--- src/rtl/kuznechik_inv_l.sv ---
// kuznechik_inv_l: iterative inverse of the Kuznechik linear layer L (16 x R^-1).
// Define KUZ_INV_L_DUAL_ROUND_EN to chain two R^-1 per cycle (8-cycle RUN phase).
module kuznechik_inv_l (
  input  logic         clk,
  input  logic         rst_n,
  input  logic         in_valid,
  output logic         in_ready,
  input  logic [127:0] in_data,
  output logic         out_valid,
  input  logic         out_ready,
  output logic [127:0] out_data,
  output logic         busy
);

  localparam logic [1:0] IDLE = 2'd0;
  localparam logic [1:0] RUN  = 2'd1;
  localparam logic [1:0] DONE = 2'd2;

`ifdef KUZ_INV_L_DUAL_ROUND_EN
  localparam logic [3:0] LAST_CNT = 4'd7;
`else
  localparam logic [3:0] LAST_CNT = 4'd15;
`endif

  // c_0..c_14; c_15 is 1, so the last byte is recovered by a plain XOR
  localparam logic [7:0] COEF [15] = '{
    8'h94, 8'h20, 8'h85, 8'h10, 8'hC2, 8'hC0, 8'h01, 8'hFB,
    8'h01, 8'hC0, 8'hC2, 8'h10, 8'h85, 8'h20, 8'h94
  };

  function automatic logic [7:0] gf_mul(input logic [7:0] a, input logic [7:0] b);
    logic [7:0] p;
    logic [7:0] x;
    p = 8'h00;
    x = a;
    for (int k = 0; k < 8; k++) begin
      if (b[k]) p = p ^ x;
      x = {x[6:0], 1'b0} ^ (x[7] ? 8'hC3 : 8'h00);
    end
    return p;
  endfunction

  function automatic logic [127:0] r_inv(input logic [127:0] b);
    logic [7:0] t;
    t = b[7:0];
    for (int i = 0; i < 15; i++) t = t ^ gf_mul(COEF[i], b[8*i+8 +: 8]);
    return {t, b[127:8]};
  endfunction

  logic [1:0]   fsm_reg, fsm_next;
  logic [3:0]   cnt_reg, cnt_next;
  logic [127:0] state_reg, state_next;
  logic [127:0] round1, round_next;
  logic         load;

  assign round1 = r_inv(state_reg);
`ifdef KUZ_INV_L_DUAL_ROUND_EN
  assign round_next = r_inv(round1);
`else
  assign round_next = round1;
`endif

  assign in_ready  = (fsm_reg == IDLE) || ((fsm_reg == DONE) && out_ready);
  assign out_valid = (fsm_reg == DONE);
  assign busy      = (fsm_reg == RUN);
  assign out_data  = state_reg;
  assign load      = in_valid && in_ready;

  always_comb begin
    fsm_next   = fsm_reg;
    cnt_next   = cnt_reg;
    state_next = state_reg;
    case (fsm_reg)
      IDLE: begin
        if (load) begin
          state_next = in_data;
          cnt_next   = 4'd0;
          fsm_next   = RUN;
        end
      end
      RUN: begin
        state_next = round_next;
        if (cnt_reg == LAST_CNT) begin
          cnt_next = 4'd0;
          fsm_next = DONE;
        end else begin
          cnt_next = cnt_reg + 4'd1;
        end
      end
      DONE: begin
        // retiring the result and accepting the next block share one edge
        if (load) begin
          state_next = in_data;
          cnt_next   = 4'd0;
          fsm_next   = RUN;
        end else if (out_ready) begin
          fsm_next = IDLE;
        end
      end
      default: begin
        fsm_next = IDLE;
        cnt_next = 4'd0;
      end
    endcase
  end

  always_ff @(posedge clk or negedge rst_n) begin
    if (!rst_n) begin
      fsm_reg   <= IDLE;
      cnt_reg   <= 4'd0;
      state_reg <= 128'd0;
    end else begin
      fsm_reg   <= fsm_next;
      cnt_reg   <= cnt_next;
      state_reg <= state_next;
    end
  end

endmodule

--- config.mk ---
export PLATFORM = ihp-sg13g2
export DESIGN_NAME = kuznechik_inv_l
export DESIGN_NICKNAME = d
export VERILOG_FILES = /design/src/rtl/kuznechik_inv_l.sv
export SDC_FILE = /design/constraint.sdc
export NUM_CORES = 1
export LEC_CHECK = 0
export BUFFER_PORTS_ARGS = -buffer_cell sg13g2_buf_2
export CORE_MARGIN = 35
export CORE_UTILIZATION = 58
export CTS_CLUSTER_SIZE = 8
export DETAILED_ROUTE_END_ITERATION = 10
export PLACE_DENSITY = 0.88
export SKIP_CTS_REPAIR_TIMING = 1
export SLEW_MARGIN = 20
export SYNTH_ARGS = -nofsm -noshare
export SYNTH_HDL_FRONTEND = slang
export SYNTH_SLANG_ARGS = --single-unit
export TNS_END_PERCENT = 100
--- constraint.sdc ---
create_clock -name clk -period 4.25 [get_ports clk]
set_clock_uncertainty 0.2 [all_clocks]
set_input_delay 0.2125 -clock clk [delete_from_list [all_inputs] [get_ports clk]]
set_output_delay 0.2125 -clock clk [all_outputs]
set_load 0.02 [all_outputs]
==> flow_summary_export.csv, run 1 <==
group,metric,value,unit
status,outcome,"complete, but fails checks",
status,violations,"fanout limit",
floorplan,dieHeight,229.4,um
setup_path,worstPathCellList,"dlygate4sd3_1 -> buf_2 -> nand2b_1 -> nor2b_1 -> and2_1 -> buf_1 -> buf_1 -> buf_1 -> buf_1 -> buf_1 -> and2_1 -> a21oi_1 -> o21ai_1",
global_routing,antenna_found_initial,0,
synthesis,syn_avg_cell_area,15.69,sq um
detailed_routing,routed_wl,55.47,mm
setup_path,critPathKind,"input port to register",
synthesis,syn_nets,1072,
clock_network,numCtsBuffers,49,
floorplan,num_rows,41,
floorplan,nWellTaps,0,
timing,max_freq,436.0,MHz
setup_path,r2r_cells,11,
detailed_routing,vias_per_cell,6.577,
setup_path,crit_top_cell,"buf_1",
timing,period_needed,2294,ps
timing,timing.setup.tns,0,ps
clock_network,clk_latency,390,ps
layout,num_antenna_cells,0,
global_routing,overflow,0,
synthesis,synth.distinct_cells,20,
setup_path,critPathArrivalTime,2330,ps
worst_hold_path,min_to,"cnt_reg[1]$_DFFE_PN0P_",
detailed_routing,route.metal4.wl,5.014,mm
floorplan,start_util,59.70,%
place,gp_congestion,0.6029,
place,dp_hpwl,37.74,mm
floorplan,ios,263,
global_routing,grt_max_degree,17,
synthesis,yosys_warnings,1,
layout,largest_register_ffs,128,
clock_network,cts-root-buf,"buf_8",
floorplan,core,24700,sq um
synthesis,ys_ff_latch,134,
place,portBuffers,262,
synthesis,seq_area_frac_synth,44.52,%
detailed_routing,metal2Wirelength,27.29,mm
setup_path,critPathTopFamily,"buffers and inverters",
global_routing,gr-usage-all-layers,11.28,%
clock_network,cts.path.max_buffers,3,
floorplan,dieWidth,229.4,um
setup_path,cp_num_buf_inv,7,
timing,finalMaxSlewViolations,0,
clock_network,cts.sinks,134,
setup_path,critPathLaunchType,"input port",
clock_network,tritoncts,"done",
synthesis,syn_area,14750,sq um
timing,tightest_slew,306.2,ps
timing,rsz0062_at_grt,"false",
worst_hold_path,hold_path.startpoint,"cnt_reg[1]$_DFFE_PN0P_",
timing,fin_crit_sh,53.97,%
detailed_routing,ant_nets,0,
detailed_routing,drt_pass1_iterations,5,
detailed_routing,vias,9385,
worst_hold_path,hold_class,"register to register",
timing,drv_fanout,1,
setup_path,max_stage_delay,340,ps
floorplan,dieArea,52650,sq um
setup_path,rrSetupSlack,2050,ps
global_routing,grt_pass1_vias,7741,
timing,hold_violations,0,
detailed_routing,drt-wirelength-per-cell,38.87,um
clock_network,cts_max_level,5,
detailed_routing,wl_metal3,23.11,mm
setup_path,crit_fanout,8,
layout,drive_gt1_share,21.79,%
global_routing,grt_pass1_wl,64.32,mm
worst_hold_path,hold_depth,1,
setup_path,worstSetupEndpointType,"register",
layout,syn2layout_area_growth,42.75,%
synthesis,synthCells,940,
timing,setup_viol,0,
flow_run,cap_viol_max_count,0,
detailed_routing,drtIter0Drc,929,
detailed_routing,drc,0,
timing,relSlewSlack,87.79,%
clock_network,clk_pin_slew,30,ps
setup_path,worstReg2RegStart,"fsm_reg[1]$_DFFE_PN0P_",
setup_path,required,4290,ps
layout,finalNetCount,1555,
setup_path,timing.rr.end,"out_data[69]$_DFFE_PN0P_",
setup_path,crit_slowest_cell,"dlygate4sd3_1",
==> synthesized netlist by cell type <==
| cell | number | area share [%] |
|---|---|---|
| a21o_1 | 1 | 0.086 |
| a21oi_1 | 116 | 7.1 |
| a22oi_1 | 2 | 0.15 |
| and2_1 | 116 | 7.1 |
| and3_1 | 1 | 0.086 |
| buf_1 | 45 | 2.2 |
| buf_2 | 18 | 1.1 |
| dfrbpq_1 | 134 | 45 |
| inv_1 | 2 | 0.074 |
| mux2_1 | 5 | 0.62 |
| nand2_1 | 128 | 6.3 |
| nand2b_1 | 2 | 0.12 |
| nand3_1 | 1 | 0.062 |
| nand3b_1 | 1 | 0.086 |
| nor2_1 | 19 | 0.94 |
| nor2b_1 | 2 | 0.12 |
| nor3_1 | 5 | 0.31 |
| o21ai_1 | 128 | 7.9 |
| xnor2_1 | 187 | 18 |
| xor2_1 | 27 | 2.7 |
==> area by class of cell <==
class	instances	area [sq um]
Timing Repair Buffer	495	5256
Fill cell	736	3649
Clock buffer	49	1504
Inverter	2	10.89
Clock inverter	6	32.66
Sequential cell	134	6565
Multi-Input combinational cell	741	7680
==> through the flow <==
step                      instance area [sq um]  worst slack, ps  instances  hold slack [ps]  utilization, %
after global routing                      21050             1873       1427            128.2           85.23
final                                     21050             1956       1427            118.3           85.23
after floorplan                           14750             2686        940            71.19               -
after detailed placement                  17370             2174       1241            90.01           70.34
after global placement                    17370             2268       1241            84.34           70.34
after CTS                                 18910             2234       1296           -193.6           76.56
==> metal layers <==
layer,part of all wire (%),track usage [%]
Metal2,49,27.08
Metal3,42,18.35
Metal4,9.0,0.6286
Metal5,0.094,0
==> worst reg2reg max path, stage delays in order (launching register included) <==
cell      delay, ps
dfrbpq_1        180
nand2b_1         80
nor2b_1         170
and2_1          170
buf_1           190
buf_1           200
buf_1           190
buf_1           190
buf_1           200
and2_1          130
a21oi_1          40
o21ai_1         130
==> worst max-delay path by stage <==
stage / from / cells past startpoint / to / slack, ps
3_3_place_gp: out_ready / 12 / out_data[66]$_DFFE_PN0P_ / 2270
3_5_place_dp: out_ready / 12 / out_data[64]$_DFFE_PN0P_ / 2170
2_1_floorplan: out_data[85]$_DFFE_PN0P_ / 8 / out_data[121]$_DFFE_PN0P_ / 2690
5_1_grt: out_ready / 13 / out_data[69]$_DFFE_PN0P_ / 1870
4_1_cts: fsm_reg[1]$_DFFE_PN0P_ / 11 / out_data[69]$_DFFE_PN0P_ / 2230
6_report: out_ready / 13 / out_data[69]$_DFFE_PN0P_ / 1960
==> cells by family (layout without fill, tap and decap cells) <==
kind of cell	count (synthesis)	in the layout	share of synthesized area [%]
AO/OA/AOI/OAI	247	247	15.25
XOR/XNOR	214	214	21.07
buffers and inverters	65	552	3.396
flip-flops	134	134	44.52
multiplexers	5	5	0.6152
AND/OR/NAND/NOR	275	275	15.16
==> cells in the final DEF (no fill, tap or decap) <==
master and n:
nand3b_1 1, nor3_1 5, buf_1 102, a21o_1 1
nor2_1 19, o21ai_1 128, nor2b_1 2, and2_1 116
a21oi_1 116, and3_1 1, xor2_1 27, dlygate4sd3_1 131
a22oi_1 2, nand2b_1 2, nand2_1 128, mux2_1 5
xnor2_1 187, buf_8 33, nand3_1 1, inv_1 8
dfrbpq_1 134, buf_16 16, buf_2 262
Power of run 1 is left out: the tool's default activity adds up to more than one toggle a clock period on the data nets, which glitch-free logic cannot reach.
==> run 2: changes to the inputs <==
--- a/config.mk
+++ b/config.mk
@@ -7,10 +7,10 @@
 export LEC_CHECK = 0
 export BUFFER_PORTS_ARGS = -buffer_cell sg13g2_buf_2
 export CORE_MARGIN = 35
-export CORE_UTILIZATION = 58
+export CORE_UTILIZATION = 54
 export CTS_CLUSTER_SIZE = 8
 export DETAILED_ROUTE_END_ITERATION = 10
-export PLACE_DENSITY = 0.88
+export PLACE_DENSITY = 0.83
 export SKIP_CTS_REPAIR_TIMING = 1
 export SLEW_MARGIN = 20
 export SYNTH_ARGS = -nofsm -noshare
==> constraint.sdc (replaced) <==
create_clock -name clk -period 2.2 [get_ports clk]
set_clock_uncertainty 0.2 [all_clocks]
set_input_delay 0.11 -clock clk [delete_from_list [all_inputs] [get_ports clk]]
set_output_delay 0.11 -clock clk [all_outputs]
set_load 0.02 [all_outputs]
==> run 2 against run 1 <==
Effect of this change:
- the run ends with hold timing, fanout limit unresolved
- via count increased by 0.61%
- final area increased by 0.59%
- setup slack got worse by 1700 ps
- routed wire length increased by 0.68%
- clock-buffer cell count unchanged
- final cell count increased by 0.84%
- utilization decreased by 4.5 points
- non-clock buffer count increased by 12
- register-to-register slack got worse by 1800 ps
- sequential share of layout area decreased by 0.18 points
- global-route usage about the same
- critical endpoint is now out_data[127]$_DFFE_PN0P_
==> flow_summary_export.csv, run 2 (synthesis results as in run 1) <==
group,metric,value,unit
detailed_routing,vias_per_cell,6.562,
setup_path,crit_slowest_cell,"dfrbpq_1",
layout,num_antenna_cells,0,
setup_path,crit_fanout,5,
layout,n_fill_cell,906,
clock_network,cts_max_level,5,
timing,fin_crit_sh,86.94,%
floorplan,core,26210,sq um
timing,period_needed,1913,ps
place,dp_hpwl,39.35,mm
layout,seq_area,6565,sq um
setup_path,crit_top_cell,"xnor2_1",
clock_network,clk_latency,370,ps
timing,relSlewSlack,87.77,%
timing,finalMaxSlewViolations,0,
setup_path,critPathKind,"register to register",
global_routing,use_metal2,27.19,%
layout,multi_input_area,7680,sq um
layout,finalNetCount,1567,
worst_hold_path,hold_class,"input port to asynchronous set/reset pin",
layout,syn2layout_area_growth,43.60,%
global_routing,gr-usage-all-layers,11.24,%
global_routing,grt_pass1_vias,7976,
layout,final_cell_mix,"buf_2 (272), xnor2_1 (187), dfrbpq_1 (134)",
global_routing,antenna_found_initial,0,
timing,timing.setup.tns,0,ps
detailed_routing,vias,9442,
setup_path,critPathArrivalTime,1960,ps
clock_network,cts.path.max_buffers,3,
setup_path,critPathTopFamily,"XOR/XNOR gates",
layout,layout_commonest_cell,"buf_2",
timing,rsz0062_at_grt,"false",
timing,hold_violations,4,
floorplan,dieWidth,235.2,um
floorplan,dieArea,55340,sq um
status,violations,"hold timing, fanout limit",
clock_network,clk_pin_slew,30,ps
floorplan,start_util,56.25,%
floorplan,dieHeight,235.2,um
floorplan,num_rows,42,
setup_path,worstPathCellList,"xnor2_1 -> xnor2_1 -> xnor2_1 -> xnor2_1 -> xnor2_1 -> xnor2_1 -> xnor2_1 -> o21ai_1",
setup_path,cp_num_buf_inv,0,
setup_path,worstSetupEndpointType,"register",
detailed_routing,drc,0,
flow_run,cap_viol_max_count,0,
global_routing,overflow,0,
clock_network,cts.sinks,134,
layout,drive_gt1_share,22.59,%
global_routing,use_metal4,0.4781,%
detailed_routing,drt_pass1_iterations,5,
timing,hold_ws,-2.865,ps
timing,setup_viol,0,
clock_network,numCtsBuffers,49,
timing,tightest_slew,306.5,ps
setup_path,critPathLaunchType,"register",
global_routing,grt_use_metal3,18.25,%
global_routing,top_usage_layer,"Metal2",
detailed_routing,drt-wirelength-per-cell,38.81,um
floorplan,nWellTaps,0,
global_routing,grt_pass1_wl,67.02,mm
layout,largest_register_ffs,128,
timing,drv_fanout,1,
setup_path,required,2250,ps
global_routing,grt_max_degree,17,
detailed_routing,ant_nets,0,
clock_network,cts-root-buf,"buf_8",
place,portBuffers,262,
setup_path,max_stage_delay,310,ps
status,outcome,"complete, but fails checks",
detailed_routing,routed_wl,55.84,mm
floorplan,ios,263,
clock_network,tritoncts,"done",
detailed_routing,drtIter0Drc,834,
timing,max_freq,522.8,MHz
place,gp_congestion,0.6029,
-- run 2: cell count changes in the layout (fill, tap and decap cells not counted), sizes merged --
cell / delta
buf: +14
dlygate4sd3: -2
-- run 2: area by class of cell --
cell class                      instances  area share [%]
Sequential cell                       134           31.00
Inverter                                2         0.05141
Clock buffer                           49           7.104
Clock inverter                          6          0.1542
Multi-Input combinational cell        741           36.27
Timing Repair Buffer                  507           25.42
-- run 2: metrics by stage --
stage	instances	util (%)	setup slack, ps	cell area [sq um]	hold slack [ps]
detailed placement	1255	66.87	455.6	17530	105.1
finish	1439	80.77	287.2	21170	-2.865
CTS	1310	72.74	413.1	19070	-291.3
global route	1439	80.77	187.7	21170	4.656
floorplan	940	-	635.7	14750	7.008
global placement	1254	66.85	492.6	17520	85.57
-- run 2: final timing paths --
path / slack [ps] / depth (start not counted) / endpoint / startpoint
max reg2reg: 290 / 8 / out_data[127]$_DFFE_PN0P_ / out_data[14]$_DFFE_PN0P_
max in group asynchronous: 1420 / 3 / out_data[91]$_DFFE_PN0P_ / rst_n
max: 290 / 8 / out_data[127]$_DFFE_PN0P_ / out_data[14]$_DFFE_PN0P_
min in group clk: 120 / 4 / out_data[119]$_DFFE_PN0P_ / in_data[119]
min reg2reg: 130 / 2 / cnt_reg[3]$_DFFE_PN0P_ / cnt_reg[3]$_DFFE_PN0P_
min: -3 / 2 / out_data[47]$_DFFE_PN0P_ / rst_n
-- run 2: layer usage --
layer	up-vias	share of wire, %	routed length (um)
Metal1	4192	-	-
Metal2	4467	48	26730
Metal3	765	42	23460
Metal4	18	9.9	5539
Metal5	-	0.21	119
Power of run 2 is left out for the same reason.
==> run 3: changes to the inputs <==
--- a/config.mk
+++ b/config.mk
@@ -5,9 +5,10 @@
 export SDC_FILE = /design/constraint.sdc
 export NUM_CORES = 1
 export LEC_CHECK = 0
+export ABC_AREA = 1
 export BUFFER_PORTS_ARGS = -buffer_cell sg13g2_buf_2
 export CORE_MARGIN = 35
-export CORE_UTILIZATION = 54
+export CORE_UTILIZATION = 55
 export CTS_CLUSTER_SIZE = 8
 export DETAILED_ROUTE_END_ITERATION = 10
 export PLACE_DENSITY = 0.83
==> run 3 against run 2 <==
Effect of this change:
- the run ends with fanout limit unresolved
- synthesized cell count up 4.6%
- utilization is 1.9 points lower
- worst hold slack improved by 40 ps
- highest routed layer unchanged
- first-iteration DRC count rose by 26%
- routed wire length rose by 4.3%
==> flow_summary_export.csv, run 3 <==
group,metric,value,unit
status,outcome,"complete, but fails checks",
status,violations,"fanout limit",
worst_hold_path,hold_class,"input port to asynchronous set/reset pin",
timing,hold_violations,0,
layout,final_cell_mix,"xnor2_1 (283), buf_2 (267), inv_1 (150)",
floorplan,core,28420,sq um
timing,setup_viol,0,
layout,finalNetCount,1607,
setup_path,critPathLaunchType,"register",
detailed_routing,ant_nets,0,
synthesis,syn_nets,1115,
place,dp_hpwl,41.43,mm
floorplan,nWellTaps,0,
timing,relSlewSlack,84.61,%
detailed_routing,drtIter0Drc,1049,
global_routing,grt_max_degree,17,
timing,finalMaxSlewViolations,0,
layout,drive_gt1_share,22.45,%
setup_path,rrSetupSlack,90,ps
place,place_area,18720,sq um
detailed_routing,metal2Wirelength,27.93,mm
detailed_routing,wl_metal3,24.02,mm
setup_path,r2r_cells,11,
detailed_routing,vias_per_cell,6.784,
floorplan,dieArea,58040,sq um
flow_run,cap_viol_max_count,0,
detailed_routing,drc,0,
layout,num_antenna_cells,0,
detailed_routing,top_layer_used,"Metal5",
clock_network,numCtsBuffers,49,
global_routing,grt_pass1_wl,71.47,mm
place,dp.cells,1292,
place,gp_congestion,0.5816,
timing,drv_fanout,1,
clock_network,tritoncts,"done",
floorplan,ios,263,
setup_path,worstSetupEndpointType,"register",
detailed_routing,drt-wirelength-per-cell,39.40,um
clock_network,clk_latency,380,ps
setup_path,required,2230,ps
place,portBuffers,262,
layout,final_cell_area,22410,sq um
synthesis,syn_area,16070,sq um
synthesis,syn_avg_cell_area,16.35,sq um
detailed_routing,drt_pass1_iterations,5,
setup_path,crit_fanout,8,
clock_network,cts.sinks,134,
detailed_routing,route.metal4.wl,6.283,mm
synthesis,yosys_warnings,1,
setup_path,critPathArrivalTime,2130,ps
layout,layout_commonest_cell,"xnor2_1",
synthesis,synthCells,983,
timing,fin_crit_sh,95.75,%
detailed_routing,vias,10030,
layout,syn2layout_area_growth,39.49,%
synthesis,seq_area_frac_synth,40.85,%
synthesis,yosys-top-cells-area,"dfrbpq_1 (41%), xnor2_1 (26%), a221oi_1 (11%)",
detailed_routing,routed_wl,58.27,mm
floorplan,dieHeight,240.9,um
synthesis,synth.distinct_cells,22,
setup_path,critPathKind,"register to register",
global_routing,gr-usage-all-layers,11.21,%
clock_network,cts_max_level,5,
global_routing,grt_pass1_vias,8634,
global_routing,antenna_found_initial,0,
setup_path,worstReg2RegStart,"fsm_reg[1]$_DFFE_PN0P_",
layout,largest_register_ffs,128,
clock_network,clk_pin_slew,30,ps
synthesis,synth_top_cell_area_share,40.85,%
layout,stdcell_count,1479,
synthesis,yosys.area.top_type,"dfrbpq_1",
floorplan,start_util,56.54,%
synthesis,ys_ff_latch,134,
synthesis,synth-main-ff-cell,"dfrbpq_1",
timing,max_freq,474.7,MHz
timing,timing.setup.tns,0,ps
floorplan,dieWidth,240.9,um
clock_network,cts.path.max_buffers,3,
floorplan,num_rows,44,
setup_path,timing.rr.end,"out_data[121]$_DFFE_PN0P_",
timing,tightest_slew,385.9,ps
synthesis,yosysMostFrequentCell,"xnor2_1",
timing,period_needed,2106,ps
clock_network,cts-root-buf,"buf_8",
synthesis,synth_common_cells,"xnor2_1 (283), inv_1 (144), dfrbpq_1 (134)",
global_routing,overflow,0,
==> run 3: changes by cell type after synthesis, moves of 8 or more <==
cell and delta:
a221oi_1 +120, a21oi_1 -111, inv_1 +142, xnor2_1 +96, nand2_2 +11, buf_1 +9
nand3_1 +8, and2_1 -116, nand2_1 -100, buf_2 -12, o21ai_1 -117, nor3_1 +110
==> run 3: layout make-up <==
| class | count | area, sq um |
|---|---|---|
| multi-input combinational | 640 | 8147 |
| sequential | 134 | 6565 |
| fill | 973 | 6007 |
| timing repair buffer | 505 | 5371 |
| clock buffer | 49 | 1504 |
| inverter | 145 | 794.7 |
| clock inverter | 6 | 32.66 |
==> run 3: worst max-delay path by stage <==
stage | start | end | slack (ps) | cells past startpoint
3_5_place_dp | out_data[84]$_DFFE_PN0P_ | out_data[126]$_DFFE_PN0P_ | 410 | 9
5_1_grt | fsm_reg[1]$_DFFE_PN0P_ | out_data[121]$_DFFE_PN0P_ | -0.5 | 11
4_1_cts | fsm_reg[0]$_DFFE_PN0P_ | busy | 230 | 8
2_1_floorplan | out_data[71]$_DFFE_PN0P_ | out_data[127]$_DFFE_PN0P_ | 600 | 14
6_report | fsm_reg[1]$_DFFE_PN0P_ | out_data[121]$_DFFE_PN0P_ | 90 | 11
3_3_place_gp | out_data[45]$_DFFE_PN0P_ | out_data[126]$_DFFE_PN0P_ | 440 | 9
==> run 3: cell families (layout without fill, tap and decap cells) <==
| group | after synthesis | after routing | share of synthesized area [%] |
|---|---|---|---|
| AO/OA/AOI/OAI | 144 | 144 | 12.34 |
| AND/OR/NAND/NOR | 182 | 182 | 9.993 |
| flip-flops | 134 | 134 | 40.85 |
| buffers and inverters | 209 | 705 | 8.446 |
| XOR/XNOR | 314 | 314 | 28.37 |
==> run 3: per-stage QoR <==
stage	setup WS, ps	utilization [%]	hold WS [ps]
2_1_floorplan	603.3	-	7.008
3_3_place_gp	442.7	65.87	72.14
3_5_place_dp	414.6	65.87	79.26
4_1_cts	227.6	71.28	-292.2
5_1_grt	-0.5440	78.86	13.09
6_report	93.50	78.86	37.22
==> run 3: critical path: stages, from the launching register on <==
cell and delay [ps]:
dfrbpq_1 180, inv_1 40, nor2_1 80, nor2_1 60
nand2_1 120, inv_4 70, nor2_1 310, buf_8 190
buf_2 150, a22oi_1 70, dlygate4sd3_1 400, o21ai_1 70
==> run 3: routing by layer <==
layer | vias to the layer above | track usage [%]
Metal1 | 4433 | -
Metal3 | 762 | 17.54
Metal2 | 4828 | 27.58
Metal4 | 10 | 0.7972
Metal5 | - | 0
Power of run 3 is left out for the same reason.
